**config.mk**
```make
export PLATFORM = asap7
export DESIGN_NAME = alu_cmd_sequencer
export DESIGN_NICKNAME = d
export VERILOG_FILES = /design/src/rtl/alu_ctrl_pkg.sv /design/src/rtl/alu_cond_eval.sv /design/src/rtl/alu_cmd_sequencer.sv
export SDC_FILE = /design/constraint.sdc
export NUM_CORES = 1
export LEC_CHECK = 0
export ABC_AREA = 1
export ABC_CLOCK_PERIOD_IN_PS = 200
export CAP_MARGIN = 20
export CORE_ASPECT_RATIO = 0.6
export CORE_UTILIZATION = 61
export CORNER = BC
export CTS_CLUSTER_DIAMETER = 50
export DETAILED_ROUTE_END_ITERATION = 10
export DONT_BUFFER_PORTS = 1
export PLACE_DENSITY = 0.79
export SYNTH_ARGS = -nofsm -noshare
export SYNTH_HDL_FRONTEND = slang
export SYNTH_HIERARCHICAL = 1
export SYNTH_MINIMUM_KEEP_SIZE = 0
export SYNTH_SLANG_ARGS = --single-unit
```
**constraint.sdc**
```tcl
# times in ps, capacitances in fF
create_clock -name clk -period 200 [get_ports clk]
set_input_delay 10 -clock clk [delete_from_list [all_inputs] [get_ports clk]]
set_output_delay 10 -clock clk [all_outputs]
set_load 2 [all_outputs]
```
**src/rtl/alu_ctrl_pkg.sv**
```systemverilog
`default_nettype none
// +-----------------------------------------------------------------------------+
// | alu_ctrl_pkg                                                                |
// | Shared ALU function selects, command opcodes, condition codes, FSM states.  |
// | Rev 1.0                                                                     |
// +-----------------------------------------------------------------------------+
package alu_ctrl_pkg;

  localparam logic [4:0] FS_NONE    = 5'b00000;
  localparam logic [4:0] FS_PASSA16 = 5'b10000;
  localparam logic [4:0] FS_ADD16   = 5'b10100;
  localparam logic [4:0] FS_SUB16   = 5'b10110;
  localparam logic [4:0] FS_LSL16   = 5'b11011;

  typedef enum logic [1:0] {
    OP_SINGLE = 2'b00,
    OP_CMP    = 2'b01,
    OP_MUL8   = 2'b10,
    OP_RSVD   = 2'b11
  } cmd_op_e;

  localparam logic [3:0] COND_EQ = 4'd0;
  localparam logic [3:0] COND_NE = 4'd1;
  localparam logic [3:0] COND_CS = 4'd2;
  localparam logic [3:0] COND_CC = 4'd3;
  localparam logic [3:0] COND_MI = 4'd4;
  localparam logic [3:0] COND_PL = 4'd5;
  localparam logic [3:0] COND_VS = 4'd6;
  localparam logic [3:0] COND_VC = 4'd7;
  localparam logic [3:0] COND_LT = 4'd8;
  localparam logic [3:0] COND_GE = 4'd9;
  localparam logic [3:0] COND_GT = 4'd10;
  localparam logic [3:0] COND_LE = 4'd11;

  typedef enum logic [2:0] {
    ST_IDLE    = 3'd0,
    ST_ISSUE   = 3'd1,
    ST_FLAGS   = 3'd2,
    ST_MUL_ADD = 3'd3,
    ST_MUL_SHL = 3'd4,
    ST_RESP    = 3'd5
  } state_e;

  // Flag vector layout is {Z,C,N,O}
  localparam int FLAG_Z = 3;
  localparam int FLAG_C = 2;
  localparam int FLAG_N = 1;
  localparam int FLAG_O = 0;

endpackage
`default_nettype wire

```
**src/rtl/alu_cond_eval.sv**
```systemverilog
`default_nettype none
// +-----------------------------------------------------------------------------+
// | alu_cond_eval                                                               |
// | Combinational condition-code evaluation against ALU flags {Z,C,N,O}.        |
// | Rev 1.0                                                                     |
// +-----------------------------------------------------------------------------+
module alu_cond_eval
  import alu_ctrl_pkg::*;
(
  input  logic [3:0] i_flags,
  input  logic [3:0] i_cond,
  output logic       o_taken
);

  logic w_z;
  logic w_c;
  logic w_n;
  logic w_o;
  logic w_lt;

  assign w_z  = i_flags[FLAG_Z];
  assign w_c  = i_flags[FLAG_C];
  assign w_n  = i_flags[FLAG_N];
  assign w_o  = i_flags[FLAG_O];
  assign w_lt = w_n ^ w_o;

  always_comb begin
    o_taken = 1'b1;
    case (i_cond)
      COND_EQ: o_taken = w_z;
      COND_NE: o_taken = ~w_z;
      COND_CS: o_taken = w_c;
      COND_CC: o_taken = ~w_c;
      COND_MI: o_taken = w_n;
      COND_PL: o_taken = ~w_n;
      COND_VS: o_taken = w_o;
      COND_VC: o_taken = ~w_o;
      COND_LT: o_taken = w_lt;
      COND_GE: o_taken = ~w_lt;
      COND_GT: o_taken = ~w_z & ~w_lt;
      COND_LE: o_taken = w_z | w_lt;
      default: o_taken = 1'b1;
    endcase
  end

endmodule
`default_nettype wire

```
**src/rtl/alu_cmd_sequencer.sv**
```systemverilog
`default_nettype none
// +-----------------------------------------------------------------------------+
// | alu_cmd_sequencer                                                           |
// | Command master for the ALU: single ops, compare/condition, 8x8 multiply.    |
// | Rev 1.0                                                                     |
// +-----------------------------------------------------------------------------+
module alu_cmd_sequencer
  import alu_ctrl_pkg::*;
#(
  parameter int MUL_STEPS = 8
) (
  input  logic        clk,
  input  logic        rst_n,
  input  logic        i_cmd_valid,
  output logic        o_cmd_ready,
  input  logic [1:0]  i_cmd_op,
  input  logic [4:0]  i_cmd_fun,
  input  logic [3:0]  i_cmd_cond,
  input  logic [15:0] i_cmd_a,
  input  logic [15:0] i_cmd_b,
  output logic        o_rsp_valid,
  input  logic        i_rsp_ready,
  output logic [15:0] o_rsp_result,
  output logic [3:0]  o_rsp_flags,
  output logic        o_rsp_taken,
  output logic        o_rsp_err,
  output logic [15:0] o_alu_a,
  output logic [15:0] o_alu_b,
  output logic [4:0]  o_alu_funsel,
  output logic        o_alu_wf,
  input  logic [15:0] i_alu_out,
  input  logic [3:0]  i_alu_flags
);

  localparam int CNT_W = $clog2(MUL_STEPS + 1);

  state_e         r_state;
  state_e         w_state_nxt;
  cmd_op_e        r_op;
  cmd_op_e        w_cmd_op;
  logic [4:0]     r_fun;
  logic [3:0]     r_cond;
  logic [15:0]    r_a;
  logic [15:0]    r_b;
  logic [15:0]    r_acc;
  logic [15:0]    r_mcand;
  logic [7:0]     r_mplier;
  logic [CNT_W-1:0] r_cnt;
  logic           r_rsp_valid;
  logic [15:0]    r_rsp_result;
  logic [3:0]     r_rsp_flags;
  logic           r_rsp_taken;
  logic           r_rsp_err;

  logic w_accept;
  logic w_mul_last;
  logic w_rsp_done;
  logic w_taken;

  assign w_cmd_op   = cmd_op_e'(i_cmd_op);
  assign w_accept   = (r_state == ST_IDLE) && i_cmd_valid;
  assign w_mul_last = (r_cnt == CNT_W'(MUL_STEPS - 1));
  assign w_rsp_done = r_rsp_valid && i_rsp_ready;

  alu_cond_eval u_cond_eval (
    .i_flags (i_alu_flags),
    .i_cond  (r_cond),
    .o_taken (w_taken)
  );

  always_ff @(posedge clk or negedge rst_n) begin
    if (!rst_n) begin
      r_state <= ST_IDLE;
    end else begin
      r_state <= w_state_nxt;
    end
  end

  // The ALU port is only driven while the sequencer owns it; WF only in ISSUE.
  always_comb begin
    w_state_nxt  = r_state;
    o_cmd_ready  = 1'b0;
    o_alu_a      = 16'h0000;
    o_alu_b      = 16'h0000;
    o_alu_funsel = FS_NONE;
    o_alu_wf     = 1'b0;
    case (r_state)
      ST_IDLE: begin
        o_cmd_ready = 1'b1;
        if (i_cmd_valid) begin
          case (w_cmd_op)
            OP_SINGLE, OP_CMP: w_state_nxt = ST_ISSUE;
            OP_MUL8:           w_state_nxt = ST_MUL_ADD;
            default:           w_state_nxt = ST_RESP;
          endcase
        end
      end
      ST_ISSUE: begin
        o_alu_wf    = 1'b1;
        w_state_nxt = ST_FLAGS;
        case (r_op)
          OP_SINGLE: begin
            o_alu_funsel = r_fun;
            o_alu_a      = r_a;
            o_alu_b      = r_b;
          end
          OP_CMP: begin
            o_alu_funsel = FS_SUB16;
            o_alu_a      = r_a;
            o_alu_b      = r_b;
          end
          default: begin
            o_alu_funsel = FS_PASSA16;
            o_alu_a      = r_acc;
          end
        endcase
      end
      ST_FLAGS: w_state_nxt = ST_RESP;
      ST_MUL_ADD: begin
        o_alu_funsel = FS_ADD16;
        o_alu_a      = r_acc;
        o_alu_b      = r_mcand;
        w_state_nxt  = ST_MUL_SHL;
      end
      ST_MUL_SHL: begin
        o_alu_funsel = FS_LSL16;
        o_alu_a      = r_mcand;
        w_state_nxt  = w_mul_last ? ST_ISSUE : ST_MUL_ADD;
      end
      ST_RESP: begin
        if (w_rsp_done) begin
          w_state_nxt = ST_IDLE;
        end
      end
      default: w_state_nxt = ST_IDLE;
    endcase
  end

  always_ff @(posedge clk or negedge rst_n) begin
    if (!rst_n) begin
      r_op         <= OP_SINGLE;
      r_fun        <= 5'b00000;
      r_cond       <= 4'h0;
      r_a          <= 16'h0000;
      r_b          <= 16'h0000;
      r_acc        <= 16'h0000;
      r_mcand      <= 16'h0000;
      r_mplier     <= 8'h00;
      r_cnt        <= '0;
      r_rsp_valid  <= 1'b0;
      r_rsp_result <= 16'h0000;
      r_rsp_flags  <= 4'h0;
      r_rsp_taken  <= 1'b0;
      r_rsp_err    <= 1'b0;
    end else begin
      if (w_accept) begin
        r_op     <= w_cmd_op;
        r_fun    <= i_cmd_fun;
        r_cond   <= i_cmd_cond;
        r_a      <= i_cmd_a;
        r_b      <= i_cmd_b;
        r_acc    <= 16'h0000;
        r_mcand  <= {8'h00, i_cmd_a[7:0]};
        r_mplier <= i_cmd_b[7:0];
        r_cnt    <= '0;
        if (w_cmd_op == OP_RSVD) begin
          r_rsp_valid <= 1'b1;
          r_rsp_err   <= 1'b1;
        end
      end
      case (r_state)
        ST_ISSUE: r_rsp_result <= i_alu_out;
        // Flags register inside the ALU updates on the ISSUE edge, so sample one cycle later
        ST_FLAGS: begin
          r_rsp_flags <= i_alu_flags;
          r_rsp_taken <= (r_op == OP_CMP) && w_taken;
          r_rsp_valid <= 1'b1;
        end
        ST_MUL_ADD: begin
          if (r_mplier[0]) begin
            r_acc <= i_alu_out;
          end
        end
        ST_MUL_SHL: begin
          r_mcand  <= i_alu_out;
          r_mplier <= {1'b0, r_mplier[7:1]};
          r_cnt    <= r_cnt + CNT_W'(1);
        end
        ST_RESP: begin
          if (w_rsp_done) begin
            r_rsp_valid  <= 1'b0;
            r_rsp_result <= 16'h0000;
            r_rsp_flags  <= 4'h0;
            r_rsp_taken  <= 1'b0;
            r_rsp_err    <= 1'b0;
          end
        end
        default: ;
      endcase
    end
  end

  assign o_rsp_valid  = r_rsp_valid;
  assign o_rsp_result = r_rsp_result;
  assign o_rsp_flags  = r_rsp_flags;
  assign o_rsp_taken  = r_rsp_taken;
  assign o_rsp_err    = r_rsp_err;

endmodule
`default_nettype wire
```
**asap7_excerpts/config.mk**
```make
# Some lines of asap7/config.mk
# A value set with ?= is a default, which the design's own settings replace.
export DONT_USE_CELLS          = *x1p*_ASAP7* *xp*_ASAP7*
export DONT_USE_CELLS          += SDF* ICG*
export MIN_ROUTING_LAYER       ?= M2
export MIN_CLK_ROUTING_LAYER   ?= M4
export MAX_ROUTING_LAYER       ?= M7
```
**asap7_excerpts/tech.lef**
```lef
# Some lines of asap7/lef/asap7_tech_1x_201209.lef
LAYER M2
  TYPE ROUTING ;
  DIRECTION HORIZONTAL ;
  WIDTH 0.018 ;
  PITCH 0.045 0.036 ;
END M2
LAYER M3
  TYPE ROUTING ;
  DIRECTION VERTICAL ;
  PITCH 0.036 ;
  WIDTH 0.018 ;
END M3
LAYER M4
  TYPE ROUTING ;
  DIRECTION HORIZONTAL ;
  PITCH 0.048 ;
  WIDTH 0.024 ;
END M4
LAYER M5
  TYPE ROUTING ;
  DIRECTION VERTICAL ;
  PITCH 0.048 ;
  WIDTH 0.024 ;
END M5
LAYER M6
  TYPE ROUTING ;
  DIRECTION HORIZONTAL ;
  PITCH 0.064 ;
  WIDTH 0.032 ;
END M6
LAYER M7
  TYPE ROUTING ;
  DIRECTION VERTICAL ;
  PITCH 0.064 ;
  WIDTH 0.032 ;
  TYPE ROUTING ;
  DIRECTION VERTICAL ;
END M7
# Some lines of asap7/lef/asap7sc7p5t_28_R_1x_220121a.lef
SITE asap7sc7p5t
  CLASS CORE ;
  SIZE 0.054 BY 0.270 ;
END asap7sc7p5t
```
**asap7_excerpts/setRC.tcl**
```tcl
# Some lines of asap7/setRC.tcl
# kohm/um and fF/um, for estimates until the routed wires are extracted.
set_layer_rc -layer M2 -resistance 4.62311E-02 -capacitance 1.84542E-01
set_layer_rc -layer M3 -resistance 3.63251E-02 -capacitance 1.53955E-01
set_layer_rc -layer M4 -resistance 2.03083E-02 -capacitance 1.89434E-01
set_layer_rc -layer M5 -resistance 1.93005E-02 -capacitance 1.71593E-01
set_layer_rc -layer M6 -resistance 1.18619E-02 -capacitance 1.76146E-01
set_layer_rc -layer M7 -resistance 1.25311E-02 -capacitance 1.47030E-01
set_wire_rc -signal -resistance 3.23151E-02 -capacitance 1.73323E-01
set_wire_rc -clock -resistance 5.13971E-02 -capacitance 1.44549E-01
```
**asap7_excerpts/cells.lib**
```liberty
/* An excerpt, not the whole library; the values are those that the flow read. It holds, for a
   selection of cell families, the type with the most instances after synthesis of the first run. It
   also covers part of the worst setup path after synthesis of the first run. Delay tables are given
   for some arcs of that path. Units and nominal conditions, the same in each file, are given once.
   Other cells, attributes and tables are omitted. */
/* asap7/lib/NLDM/asap7sc7p5t_INVBUF_RVT_FF_nldm_220122.lib.gz */
library (asap7sc7p5t_INVBUF_RVT_FF_nldm_211120) {
  delay_model : table_lookup;
  capacitive_load_unit (1,ff);
  leakage_power_unit : "1pW";
  time_unit : "1ps";
  voltage_unit : "1V";
  nom_temperature : 0;
  nom_voltage : 0.77;
  operating_conditions (PVT_0P77V_0C) {
    process : 1;
    temperature : 0;
    voltage : 0.77;
  }
  lu_table_template (delay_template_7x7_x1) {
    variable_1 : input_net_transition;
    variable_2 : total_output_net_capacitance;
  }
  cell (INVx1_ASAP7_75t_R) {
    area : 0.04374;
    leakage_power () {
      value : 32.6162;
    }
    pin (Y) {
      direction : output;
      function : "!A";
      timing () {
        related_pin : "A";
        timing_sense : negative_unate;
        timing_type : combinational;
        cell_fall (delay_template_7x7_x1) {
          index_1 ("5, 10, 20, 40, 80, 160, 320");
          index_2 ("0.72, 1.44, 2.88, 5.76, 11.52, 23.04, 46.08");
          values ( \
            "4.69356, 6.37879, 9.72935, 16.3992, 29.7051, 56.2699, 109.458", \
            "5.91043, 7.93671, 11.3697, 17.9746, 31.2557, 57.8164, 110.967", \
            "7.4414, 10.1602, 14.3589, 21.2492, 34.4354, 61.0358, 114.182", \
            "9.35102, 13.0167, 18.6943, 27.2499, 40.9069, 67.4718, 120.526", \
            "11.6061, 16.525, 24.021, 35.6269, 53.035, 80.1167, 133.667", \
            "14.0438, 20.6049, 30.6629, 45.8437, 69.4384, 104.651, 159.314", \
            "15.9662, 24.7547, 38.2493, 58.9832, 90.5531, 137.12, 207.424" \
          );
        }
      }
    }
    pin (A) {
      direction : input;
      capacitance : 0.683716;
    }
  }
}
/* asap7/lib/NLDM/asap7sc7p5t_SIMPLE_RVT_FF_nldm_211120.lib.gz */
library (asap7sc7p5t_SIMPLE_RVT_FF_nldm_250407) {
  lu_table_template (delay_template_7x7) {
    variable_1 : input_net_transition;
    variable_2 : total_output_net_capacitance;
  }
  cell (NAND2x1_ASAP7_75t_R) {
    area : 0.08748;
    cell_leakage_power : 73.0228;
    leakage_power () {
      value : 73.0228;
    }
    pin (Y) {
      direction : output;
      function : "(!A) + (!B)";
    }
    pin (A) {
      direction : input;
      capacitance : 1.07898;
    }
    pin (B) {
      direction : input;
      capacitance : 1.08055;
    }
  }
  cell (NAND3x2_ASAP7_75t_R) {
    area : 0.2916;
    pin (Y) {
      direction : output;
      function : "(!A) + (!B) + (!C)";
      timing () {
        related_pin : "A";
        timing_sense : negative_unate;
        timing_type : combinational;
        cell_rise (delay_template_7x7) {
          index_1 ("5, 10, 20, 40, 80, 160, 320");
          index_2 ("1.44, 2.88, 5.76, 11.52, 23.04, 46.08, 92.16");
          values ( \
            "7.392, 9.57676, 13.6905, 21.5681, 37.0275, 67.7513, 129.097", \
            "8.98486, 11.1313, 15.2641, 23.216, 38.7518, 69.5128, 130.896", \
            "11.4915, 14.1875, 18.5609, 26.5269, 42.152, 73.013, 134.404", \
            "15.1197, 18.5901, 24.2868, 33.3329, 49.006, 79.9478, 141.451", \
            "20.6419, 25.1216, 32.5925, 44.3889, 62.7977, 93.9274, 155.492", \
            "29.4331, 35.2642, 44.9796, 60.3432, 84.5317, 121.562, 183.823", \
            "43.946, 51.5119, 64.055, 84.3568, 116.005, 164.605, 239.102" \
          );
        }
      }
    }
    pin (A) {
      direction : input;
      capacitance : 2.8911;
    }
    pin (B) {
      direction : input;
      capacitance : 2.82094;
    }
    pin (C) {
      direction : input;
      capacitance : 2.6173;
    }
  }
  cell (NOR2x1_ASAP7_75t_R) {
    area : 0.08748;
    cell_leakage_power : 45.8729;
    leakage_power () {
      value : 45.8729;
    }
    pin (Y) {
      direction : output;
      function : "(!A * !B)";
    }
    pin (A) {
      direction : input;
      capacitance : 1.08944;
    }
    pin (B) {
      direction : input;
      capacitance : 1.10419;
    }
  }
}
/* asap7/lib/NLDM/asap7sc7p5t_SEQ_RVT_FF_nldm_220123.lib */
library (asap7sc7p5t_SEQ_RVT_FF_nldm_220123) {
  cell (DFFASRHQNx1_ASAP7_75t_R) {
    area : 0.37908;
    leakage_power () {
      value : 190.671;
    }
    pin (QN) {
      direction : output;
      function : "IQN";
    }
    pin (CLK) {
      direction : input;
      capacitance : 0.503152;
    }
    pin (D) {
      direction : input;
      capacitance : 0.623429;
    }
    pin (RESETN) {
      direction : input;
      capacitance : 0.802909;
    }
    pin (SETN) {
      direction : input;
      capacitance : 1.16446;
    }
    ff (IQN,IQNN) {
      clear : "!SETN";
      clocked_on : "CLK";
      next_state : "!D";
      preset : "!RESETN";
    }
  }
}
```
The excerpt's cells in the synthesized netlist of the first run --
Cells by type:
- NAND2x1 | count 119, area of all instances 10.410 µm²
- DFFASRHQNx1 | count 113, area of all instances 42.836 µm²
- INVx1 | count 94, area of all instances 4.112 µm²
- NOR2x1 | count 69, area of all instances 6.036 µm²
- NAND3x2 | count 1, area of all instances 0.292 µm²
- types not in the excerpt (27) | count 262, area of all instances 31.143 µm²
- all cells | count 658, area of all instances 94.828 µm²

Worst setup path after synthesis of the first run, arc by arc --
OpenSTA, ideal clock, no wires.
Start of the path: kind register -> register, launch clock arrival 0.0 ps
Arc by arc:
- DFFASRHQNx1 | timing arc CLK -> QN, edge in and out rise -> fall, input slew 0.0 ps, fanout 2, load capacitance 1.77 fF, cell delay 40.4 ps
- INVx1 | timing arc A -> Y, edge in and out fall -> rise, input slew 20.9 ps, fanout 5, load capacitance 5.19 fF, cell delay 22.5 ps
- INVx1 | timing arc A -> Y, edge in and out rise -> fall, input slew 34.1 ps, fanout 4, load capacitance 3.98 fF, cell delay 20.5 ps
- NOR2x1 | timing arc B -> Y, edge in and out fall -> rise, input slew 26.4 ps, fanout 1, load capacitance 1.09 fF, cell delay 11.4 ps
- AOI21x1 | timing arc A2 -> Y, edge in and out rise -> fall, input slew 14.8 ps, fanout 1, load capacitance 1.09 fF, cell delay 8.4 ps
- NOR2x1 | timing arc A -> Y, edge in and out fall -> rise, input slew 12.0 ps, fanout 1, load capacitance 2.04 fF, cell delay 12.1 ps
- NOR2x2 | timing arc A -> Y, edge in and out rise -> fall, input slew 16.3 ps, fanout 1, load capacitance 2.89 fF, cell delay 12.0 ps
- NAND3x2 | timing arc A -> Y, edge in and out fall -> rise, input slew 13.5 ps, fanout 1, load capacitance 0.65 fF, cell delay 8.6 ps
- AND3x1 | timing arc C -> Y, edge in and out rise -> rise, input slew 13.9 ps, fanout 1, load capacitance 1.08 fF, cell delay 19.6 ps
- NAND2x1 | timing arc B -> Y, edge in and out rise -> fall, input slew 11.4 ps, fanout 1, load capacitance 1.38 fF, cell delay 8.2 ps
- OAI21x1 | timing arc B -> Y, edge in and out fall -> rise, input slew 13.2 ps, fanout 1, load capacitance 0.62 fF, cell delay 6.1 ps
At the end point: arrival 169.7 ps, required time 184.7 ps, slack 15.0 ps

==> results of run 1 <==
Yosys cell counts, types with 4 or more instances:
cell type	count
NAND2x1	119
AND3x1	4
AOI22x1	10
BUFx3	10
NAND3x1	25
OAI21x1	59
NOR2x2	4
DFFASRHQNx1	113
BUFx6f	5
AOI21x1	8
INVx1	94
BUFx2	18
OR4x1	4
OAI22x1	42
NOR2x1	69
NAND2x2	8
AO21x1	38
OA21x2	4
power breakdown:
part	internal [mW]	leakage, nW	total (mW)	switching (mW)
sequential	1.37	12.7	1.77	0.395
combinational	1.25	56.2	3.14	1.89
clock	0.652	4.72	1.05	0.395
state kept, by name, indices dropped and copies added (netlist names), 2 cells and up:
signal        count
o_rsp_result     16
r_a              16
r_acc            16
r_b              16
r_mcand          16
r_mplier          8
r_fun             5
o_rsp_flags       4
r_cnt             4
r_cond            4
r_state           3
r_op              2
logic make-up after synthesis:
group	share of synthesized area
compound gates	0.202
xor+xnor	0.00677
buf+inv	0.0841
flops	0.452
other cells	0.000461
simple gates	0.255
final timing paths:
check / cells after the start / end / from
worst max-delay path: 6 / o_alu_b[4] / r_state[1]
worst min-delay path: 6 / r_mcand[8] / i_alu_out[8]
worst max register to register: 7 / r_a[0] / r_state[0]
worst min register to register: 1 / o_rsp_flags[3] / o_rsp_flags[3]
max in group asynchronous: 6 / o_rsp_flags[1] / rst_n
min in group asynchronous: 6 / r_a[2] / rst_n
through the flow:
| stage | TNS, ps | power (mW) | utilization | setup WS, ps | cell area, um2 |
|---|---|---|---|---|---|
| floorplan | 0 | 3.78 | - | 15.0 | 99.7 |
| global placement | 0 | 4.02 | 0.669 | 7.75 | 101 |
| detailed placement | 0 | 4.07 | 0.669 | 3.92 | 101 |
| CTS | -562 | 5.50 | 0.812 | -18.0 | 123 |
| global route | -1114 | 6.05 | 0.912 | -30.2 | 138 |
| finish | -911 | 5.95 | 0.912 | -27.6 | 138 |
layout make-up:
cell class / instances / share of cell area
Clock buffer: 24 / 0.0333
Clock inverter: 7 / 0.00411
Inverter: 103 / 0.0365
Multi-Input combinational cell: 406 / 0.327
Sequential cell: 113 / 0.310
Tap cell: 70 / 0.0148
Tie cell: 113 / 0.0357
Timing Repair Buffer: 402 / 0.237
Timing Repair inverter: 2 / 0.00148
timing repair:
action	in CTS	in global routing
endpoints found under the setup margin	38	108
hold buffers	177	165
hold endpoints to repair	222	78
setup buffers	18	11
pin swaps	34	16
gates cloned	2	6
layer usage:
metal | vias up | routed length [um]
M7 | - | 0
M6 | 0 | 0
M5 | 2 | 151
M4 | 171 | 607
M3 | 1234 | 1620
M2 | 4764 | 901
M1 | 2980 | -
worst register-to-register path, stage delays in order (launching register included):
cell and delay [ps]:
DFFASRHQNx1 47, BUFx6f 19, BUFx4f 19, NAND2x2 18, NOR3x2 18, BUFx6f 20
BUFx4 31, OAI21x1 18
==> impl_metrics.json, run 1 <==
{
  "synth_warnings": 33,
  "drv_cap": 0,
  "finalSetupViolations": 61,
  "slowest_stage": "DFFASRHQNx1",
  "grt_pass1_vias": 7073,
  "grtUsagem3": 0.278,
  "routed_via_density": 7.38,
  "multiInputGateArea_um2": 45.3,
  "drt-total-wl_mm": 3.28,
  "die_h_um": 11.7,
  "gp_congestion": 0.580,
  "dp_hpwl_mm": 1.51,
  "cts.clk_slew.worst_paths_ps": 11,
  "min_path_type": "input pin to register",
  "seqCellArea_um2": 42.8,
  "nets": 1225,
  "crit_fanout": 8,
  "critPathTopFamily": "buffers and inverters",
  "synth_cells": 658,
  "slew_violations": 0,
  "drive_gt1_frac": 0.421,
  "grt_use_total": 0.141,
  "drt_first_pass_iters": 4,
  "yosysTopAreaCell": "DFFASRHQNx1",
  "crit_path_end_kind": "output port",
  "core_um2": 152,
  "worst_slack_ps": -27.6,
  "ios": 129,
  "synth-seq-cells": 113,
  "htreeDepth": 4,
  "n_antenna_cell": 0,
  "postRouteAntennaNets": 0,
  "violations": "setup timing",
  "tritoncts": "done",
  "syn_avg_cell_area_um2": 0.144,
  "period_share": 1.14,
  "status": "complete, but fails checks",
  "busiest_layer": "M2",
  "drc": 0,
  "grt_overflow": 0,
  "grt_max_degree": 114,
  "arrival_ps": 218,
  "min_period_ps": 228,
  "skew_ps": 3.43,
  "slowest_delay_ps": 48,
  "rows": 35,
  "hold_slack_ps": 1.94,
  "grt_setup_unrepaired": "true",
  "yosysSeqAreaShare": 0.452,
  "clkLatencyLatePin_ps": 62,
  "drtIter0Drc": 267,
  "avgRoutedWirePerCell_um": 2.65,
  "start_kind": "register",
  "tightest_slew_ps": 187,
  "via_count": 9151,
  "die_w_um": 18.1,
  "filler_cell_count": 424,
  "final-hold-violation-count": 0,
  "cts_buffer_depth": 2,
  "async_reset_ff_frac": 1.00,
  "critical_path_class": "register to output port",
  "cp.buffers_inverters": 3,
  "dp.cells": 832,
  "path_cells": "BUFx3, NAND3x2, NOR2x1, INVx2, BUFx6f, OAI22x1",
  "grt_pass1_wl_mm": 3.74,
  "cts_sinks": 113,
  "grt_use_m4": 0.0482,
  "ir_worst_vdd_mv": 19.7,
  "fmax_mhz": 4390,
  "mostFrequentLayoutCells": "BUFx2, DFFASRHQNx1, TIEHIx1, NAND2x1, INVx1",
  "initial_utilization": 0.626,
  "leakage_nw": 73.6,
  "powerDensity_nw_per_um2": 43100,
  "area_growth_pct": 45.8,
  "synth.area.top_cells": "DFFASRHQNx1, NAND2x1, OAI21x1",
  "m2_usage": 0.334,
  "synthFlopType": "DFFASRHQNx1",
  "final_common_cell": "BUFx2",
  "cp.required_ps": 190,
  "synth_top_area_share": 0.452,
  "cts_root_buf": "BUFx4",
  "r2r_setup_slack_ps": -4,
  "dieArea_um2": 211,
  "cts_made_buffers": 17,
  "syn_area_um2": 94.8,
  "io_buffers": 0,
  "ys_types": 32,
  "fin_cells": 1240,
  "relSlewSlack": 0.416
}
(Power assumes the default switching activity.)
==> inputs of run 2 (changes only) <==
--- a/config.mk
+++ b/config.mk
@@ -6,7 +6,7 @@
 export NUM_CORES = 1
 export LEC_CHECK = 0
 export ABC_AREA = 1
-export ABC_CLOCK_PERIOD_IN_PS = 200
+export ABC_CLOCK_PERIOD_IN_PS = 280
 export CAP_MARGIN = 20
 export CORE_ASPECT_RATIO = 0.6
 export CORE_UTILIZATION = 61
==> constraint.sdc (replaced) <==
# times in ps, capacitances in fF
create_clock -name clk -period 280 [get_ports clk]
set_input_delay 14 -clock clk [delete_from_list [all_inputs] [get_ports clk]]
set_output_delay 14 -clock clk [all_outputs]
set_load 2 [all_outputs]
==> impl_metrics.json, run 2 (synthesis results as in run 1) <==
{
  "status": "complete, but fails checks",
  "worst_slack_ps": -2.90,
  "drive_gt1_frac": 0.378,
  "via_count": 8222,
  "path_cells": "BUFx3, INVx4, NAND3x1, INVx1, BUFx6f, AOI22x1, NAND2x1",
  "postRouteAntennaNets": 0,
  "min_path_type": "input pin to register",
  "final_common_cell": "BUFx2",
  "rows": 35,
  "cp_num_cells": 7,
  "grt_max_degree": 114,
  "nets": 1176,
  "fmax_mhz": 3530,
  "wl_m2_um": 794,
  "final-hold-violation-count": 0,
  "grt_pass1_wl_mm": 3.46,
  "core_um2": 152,
  "violations": "setup timing",
  "cts_made_buffers": 17,
  "switching_power_mw": 1.80,
  "area_growth_pct": 38.1,
  "r2r-start": "r_state[2]",
  "swShare": 0.439,
  "dr_wl_m4_um": 439,
  "grt_overflow": 0,
  "drc": 0,
  "period_share": 1.01,
  "initial_utilization": 0.626,
  "worstReg2RegEnd": "r_acc[13]",
  "routed_via_density": 6.90,
  "ios": 129,
  "htreeDepth": 4,
  "clkLatencyLatePin_ps": 61,
  "hold_end": "o_rsp_result[4]",
  "powerDensity_nw_per_um2": 31300,
  "slew_violations": 0,
  "die_w_um": 18.1,
  "drv_cap": 0,
  "seqPwrFrac": 0.305,
  "slowest_delay_ps": 54,
  "start_kind": "register",
  "drt_first_pass_iters": 4,
  "cts_buffer_depth": 2,
  "die_h_um": 11.7,
  "crit_path_end_kind": "output port",
  "crit_fanout": 28,
  "rr_worst_depth": 10,
  "n_antenna_cell": 0,
  "grt_use_total": 0.130,
  "dieArea_um2": 211,
  "drt-total-wl_mm": 2.63,
  "wl_m3_mm": 1.29,
  "combPwrFrac": 0.513,
  "avgRoutedWirePerCell_um": 2.20,
  "skew_ps": 4.58,
  "leakage_nw": 66.8,
  "cp.required_ps": 266,
  "arrival_ps": 269,
  "finalSetupViolations": 6,
  "clkPwrFrac": 0.182,
  "dp_hpwl_mm": 1.46,
  "io_buffers": 0,
  "min_period_ps": 283,
  "critPathTopFamily": "buffers and inverters",
  "cts_sinks": 113,
  "ir_worst_vdd_mv": 13.8,
  "min-delay-start": "i_alu_out[4]",
  "tritoncts": "done",
  "critical_path_class": "register to output port",
  "cts_root_buf": "BUFx4",
  "post-place-ws_ps": 45.9,
  "tightest_slew_ps": 199,
  "cts.clk_slew.worst_paths_ps": 12,
  "slowest_stage": "DFFASRHQNx1",
  "cp.buffers_inverters": 4,
  "r2r_setup_slack_ps": 37,
  "hold_slack_ps": 1.11,
  "gp_congestion": 0.587,
  "drtIter0Drc": 184,
  "grt_pass1_vias": 6837,
  "whs_path_depth": 6,
  "p_int_mw": 2.30,
  "mostFrequentLayoutCells": "BUFx2, NAND2x1, DFFASRHQNx1, TIEHIx1, INVx1",
  "relSlewSlack": 0.377
}
## run 2: cell count changes in the layout (fill, tap and decap cells not counted), moves of 4 or more
cell,previous run,this run
BUFx12f,5,1
BUFx2,341,331
BUFx3,30,13
BUFx4f,4,0
BUFx6f,17,8
INVx5,1,5
NAND2x1,107,119
NAND2x2,20,8
## run 2: routing by layer
metal,part of all wire,track usage,up-vias
M7,0.00038,0,-
M6,0,0,2
M5,0.037,0.0404,2
M4,0.17,0.0564,131
M3,0.49,0.244,867
M2,0.30,0.304,4333
M1,-,-,2887
## run 2: power by group through the flow
stage                     clock (mW)  sequential [mW]  combinational [mW]
after floorplan                    0             1.20                1.50
after global placement             0             1.26                1.57
after detailed placement           0             1.27                1.60
after CTS                      0.739             1.24                1.91
after global routing           0.763             1.26                2.17
final                          0.745             1.25                2.10
## run 2: worst max-delay path by stage
stage | start | endpoint | slack [ps]
final | r_state[2] | o_alu_a[6] | -3
after global routing | r_state[2] | o_alu_a[6] | -5
after CTS | r_state[1] | o_alu_a[7] | 12
after detailed placement | r_state[1] | o_alu_a[6] | 46
after global placement | r_state[1] | o_alu_a[6] | 48
after floorplan | r_cond[0] | o_rsp_taken | 95
## run 2: repair_timing
action | CTS | global route
endpoints found under the hold margin | 222 | 92
setup buffers | 8 | 0
hold buffers | 173 | 159
endpoints found under the setup margin | 21 | 2
## run 2: layout make-up
class	instances	area (um2)
Sequential cell	113	42.8
Tie cell	113	4.94
Inverter	103	4.83
Clock buffer	22	4.32
Tap cell	70	2.04
Fill cell	557	20.6
Multi-Input combinational cell	406	44.0
Clock inverter	10	0.875
Timing Repair Buffer	355	27.1
## run 2: through the flow
stage | TNS, ps | instance area [um2] | utilization | power [mW] | std cells
3_3_place_gp | 0 | 100 | 0.661 | 2.83 | 819
5_1_grt | -26.1 | 131 | 0.864 | 4.20 | 1192
3_5_place_dp | 0 | 101 | 0.663 | 2.87 | 820
6_report | -11.4 | 131 | 0.864 | 4.10 | 1192
4_1_cts | 0 | 119 | 0.787 | 3.88 | 1033
2_1_floorplan | 0 | 99.7 | - | 2.70 | 770
## run 2: tightest hold or removal path, stage by stage
cell	delay, ps
BUFx2	10
BUFx2	13
INVx1	5
BUFx2	12
OAI22x1	6
BUFx2	13
==> inputs of run 3 (changes only) <==
--- a/config.mk
+++ b/config.mk
@@ -7,14 +7,15 @@
 export LEC_CHECK = 0
 export ABC_AREA = 1
 export ABC_CLOCK_PERIOD_IN_PS = 280
+export BUFFER_PORTS_ARGS = -buffer_cell BUFx2_ASAP7_75t_R
 export CAP_MARGIN = 20
 export CORE_ASPECT_RATIO = 0.6
 export CORE_UTILIZATION = 61
 export CORNER = BC
 export CTS_CLUSTER_DIAMETER = 50
 export DETAILED_ROUTE_END_ITERATION = 10
-export DONT_BUFFER_PORTS = 1
-export PLACE_DENSITY = 0.79
+export PLACE_DENSITY = 0.87
+export SLEW_MARGIN = 10
 export SYNTH_ARGS = -nofsm -noshare
 export SYNTH_HDL_FRONTEND = slang
 export SYNTH_HIERARCHICAL = 1
==> impl_metrics.json, run 3 (synthesis results as in run 1) <==
{
  "gp_congestion": 0.588,
  "crit_path_end_kind": "output port",
  "status": "complete, but fails checks",
  "wl_m3_mm": 1.52,
  "p_int_mw": 2.29,
  "worst_slack_ps": -6.23,
  "grt_overflow": 0,
  "slew_violations": 0,
  "final-hold-violation-count": 11,
  "nets": 1196,
  "swShare": 0.448,
  "switching_power_mw": 1.86,
  "postRouteAntennaNets": 0,
  "mostFrequentLayoutCells": "BUFx2, NAND2x1, DFFASRHQNx1, TIEHIx1, INVx1",
  "critical_path_class": "register to output port",
  "dp_hpwl_mm": 1.56,
  "final_common_cell": "BUFx2",
  "min_path_type": "input pin to asynchronous set/reset pin",
  "dp.cells": 950,
  "initial_utilization": 0.626,
  "area_growth_pct": 39.5,
  "via_count": 8758,
  "powerDensity_nw_per_um2": 31400,
  "wl_m2_um": 802,
  "cts.clk_slew.worst_paths_ps": 12,
  "min_period_ps": 286,
  "die_h_um": 11.7,
  "cts_root_buf": "BUFx4",
  "skew_ps": 4.21,
  "drt-total-wl_mm": 3.00,
  "arrival_ps": 272,
  "cts_made_buffers": 17,
  "clkPwrFrac": 0.185,
  "combPwrFrac": 0.513,
  "ir_worst_vdd_mv": 12.5,
  "grt_max_degree": 63,
  "routed_via_density": 7.23,
  "rows": 35,
  "cts_sinks": 113,
  "relSlewSlack": 0.646,
  "die_w_um": 18.1,
  "finalSetupTns_ps": -14.3,
  "final_util": 0.873,
  "n_antenna_cell": 0,
  "seqPwrFrac": 0.303,
  "crit_fanout": 28,
  "drt_first_pass_iters": 6,
  "hold_slack_ps": -2.39,
  "io_buffers": 128,
  "dieArea_um2": 211,
  "finalSetupViolations": 3,
  "ios": 129,
  "core_um2": 152,
  "drive_gt1_frac": 0.391,
  "tritoncts": "done",
  "htreeDepth": 4,
  "violations": "hold timing, setup timing",
  "fin_cells": 1212,
  "drc": 0,
  "tightest_slew_ps": 113,
  "period_share": 1.02,
  "grt_pass1_wl_mm": 4.24,
  "drtIter0Drc": 247,
  "start_kind": "register",
  "drv_cap": 0,
  "leakage_nw": 67.3,
  "dr_wl_m4_um": 547,
  "cts_buffer_depth": 2,
  "grt_pass1_vias": 7799,
  "fmax_mhz": 3490,
  "cp.required_ps": 266,
  "clkLatencyLatePin_ps": 62,
  "avgRoutedWirePerCell_um": 2.47,
  "grt_use_total": 0.160
}
==> run 3: critical path: stages (launching register included) <==
cell,delay (ps)
DFFASRHQNx1,43
BUFx6f,20
INVx4,14
NAND3x1,15
INVx1,17
BUFx10,26
AOI22x1,25
NAND2x1,11
BUFx2,18
==> run 3: metal layers <==
layer / track usage / up-vias / share of wire
M1: - / 2925 / -
M2: 0.353 / 4529 / 0.27
M3: 0.334 / 1155 / 0.51
M4: 0.0607 / 145 / 0.18
M5: 0.0379 / 2 / 0.041
M6: 0 / 2 / 0
M7: 0 / - / 0
==> run 3: worst paths after layout <==
check	cells past startpoint	end	slack, ps	startpoint
max	8	o_alu_a[9]	-6	r_state[2]
min	4	r_b[10]	-2	rst_n
max reg2reg	8	r_cond[3]	40	r_state[0]
min reg2reg	1	o_rsp_result[4]	38	o_rsp_result[4]
max in group asynchronous	4	r_cnt[0]	239	rst_n
min in group clk	5	r_state[2]	0.9	i_cmd_op[0]
==> run 3: area by class of cell <==
class / instances / area, um2
Timing Repair Buffer: 375 / 28.1
Multi-Input combinational cell: 406 / 44.2
Tap cell: 70 / 2.04
Clock buffer: 23 / 4.43
Clock inverter: 9 / 0.846
Sequential cell: 113 / 42.8
Inverter: 103 / 4.86
Tie cell: 113 / 4.94
Fill cell: 518 / 19.3
==> run 3: what timing repair did <==
action,in CTS,in global routing
setup buffers,5,0
resized for setup,1,5
endpoints found under the setup margin,29,26
hold buffers,201,24
hold endpoints to repair,133,16
==> run 3: power by group through the flow <==
stage | clock [mW] | sequential [mW] | combinational, mW
global placement | 0 | 1.26 | 1.77
detailed placement | 0 | 1.26 | 1.79
global route | 0.780 | 1.27 | 2.18
CTS | 0.749 | 1.24 | 2.02
floorplan | 0 | 1.20 | 1.50
finish | 0.766 | 1.26 | 2.13
==> run 3: per-stage QoR <==
step                      cell area (um2)  power [mW]  setup slack (ps)
final                                 132        4.15             -6.23
after global routing                  132        4.23             -11.1
after CTS                             130        4.00              6.54
after detailed placement              110        3.06              36.3
after global placement                110        3.03              42.9
after floorplan                      99.7        2.70              95.0
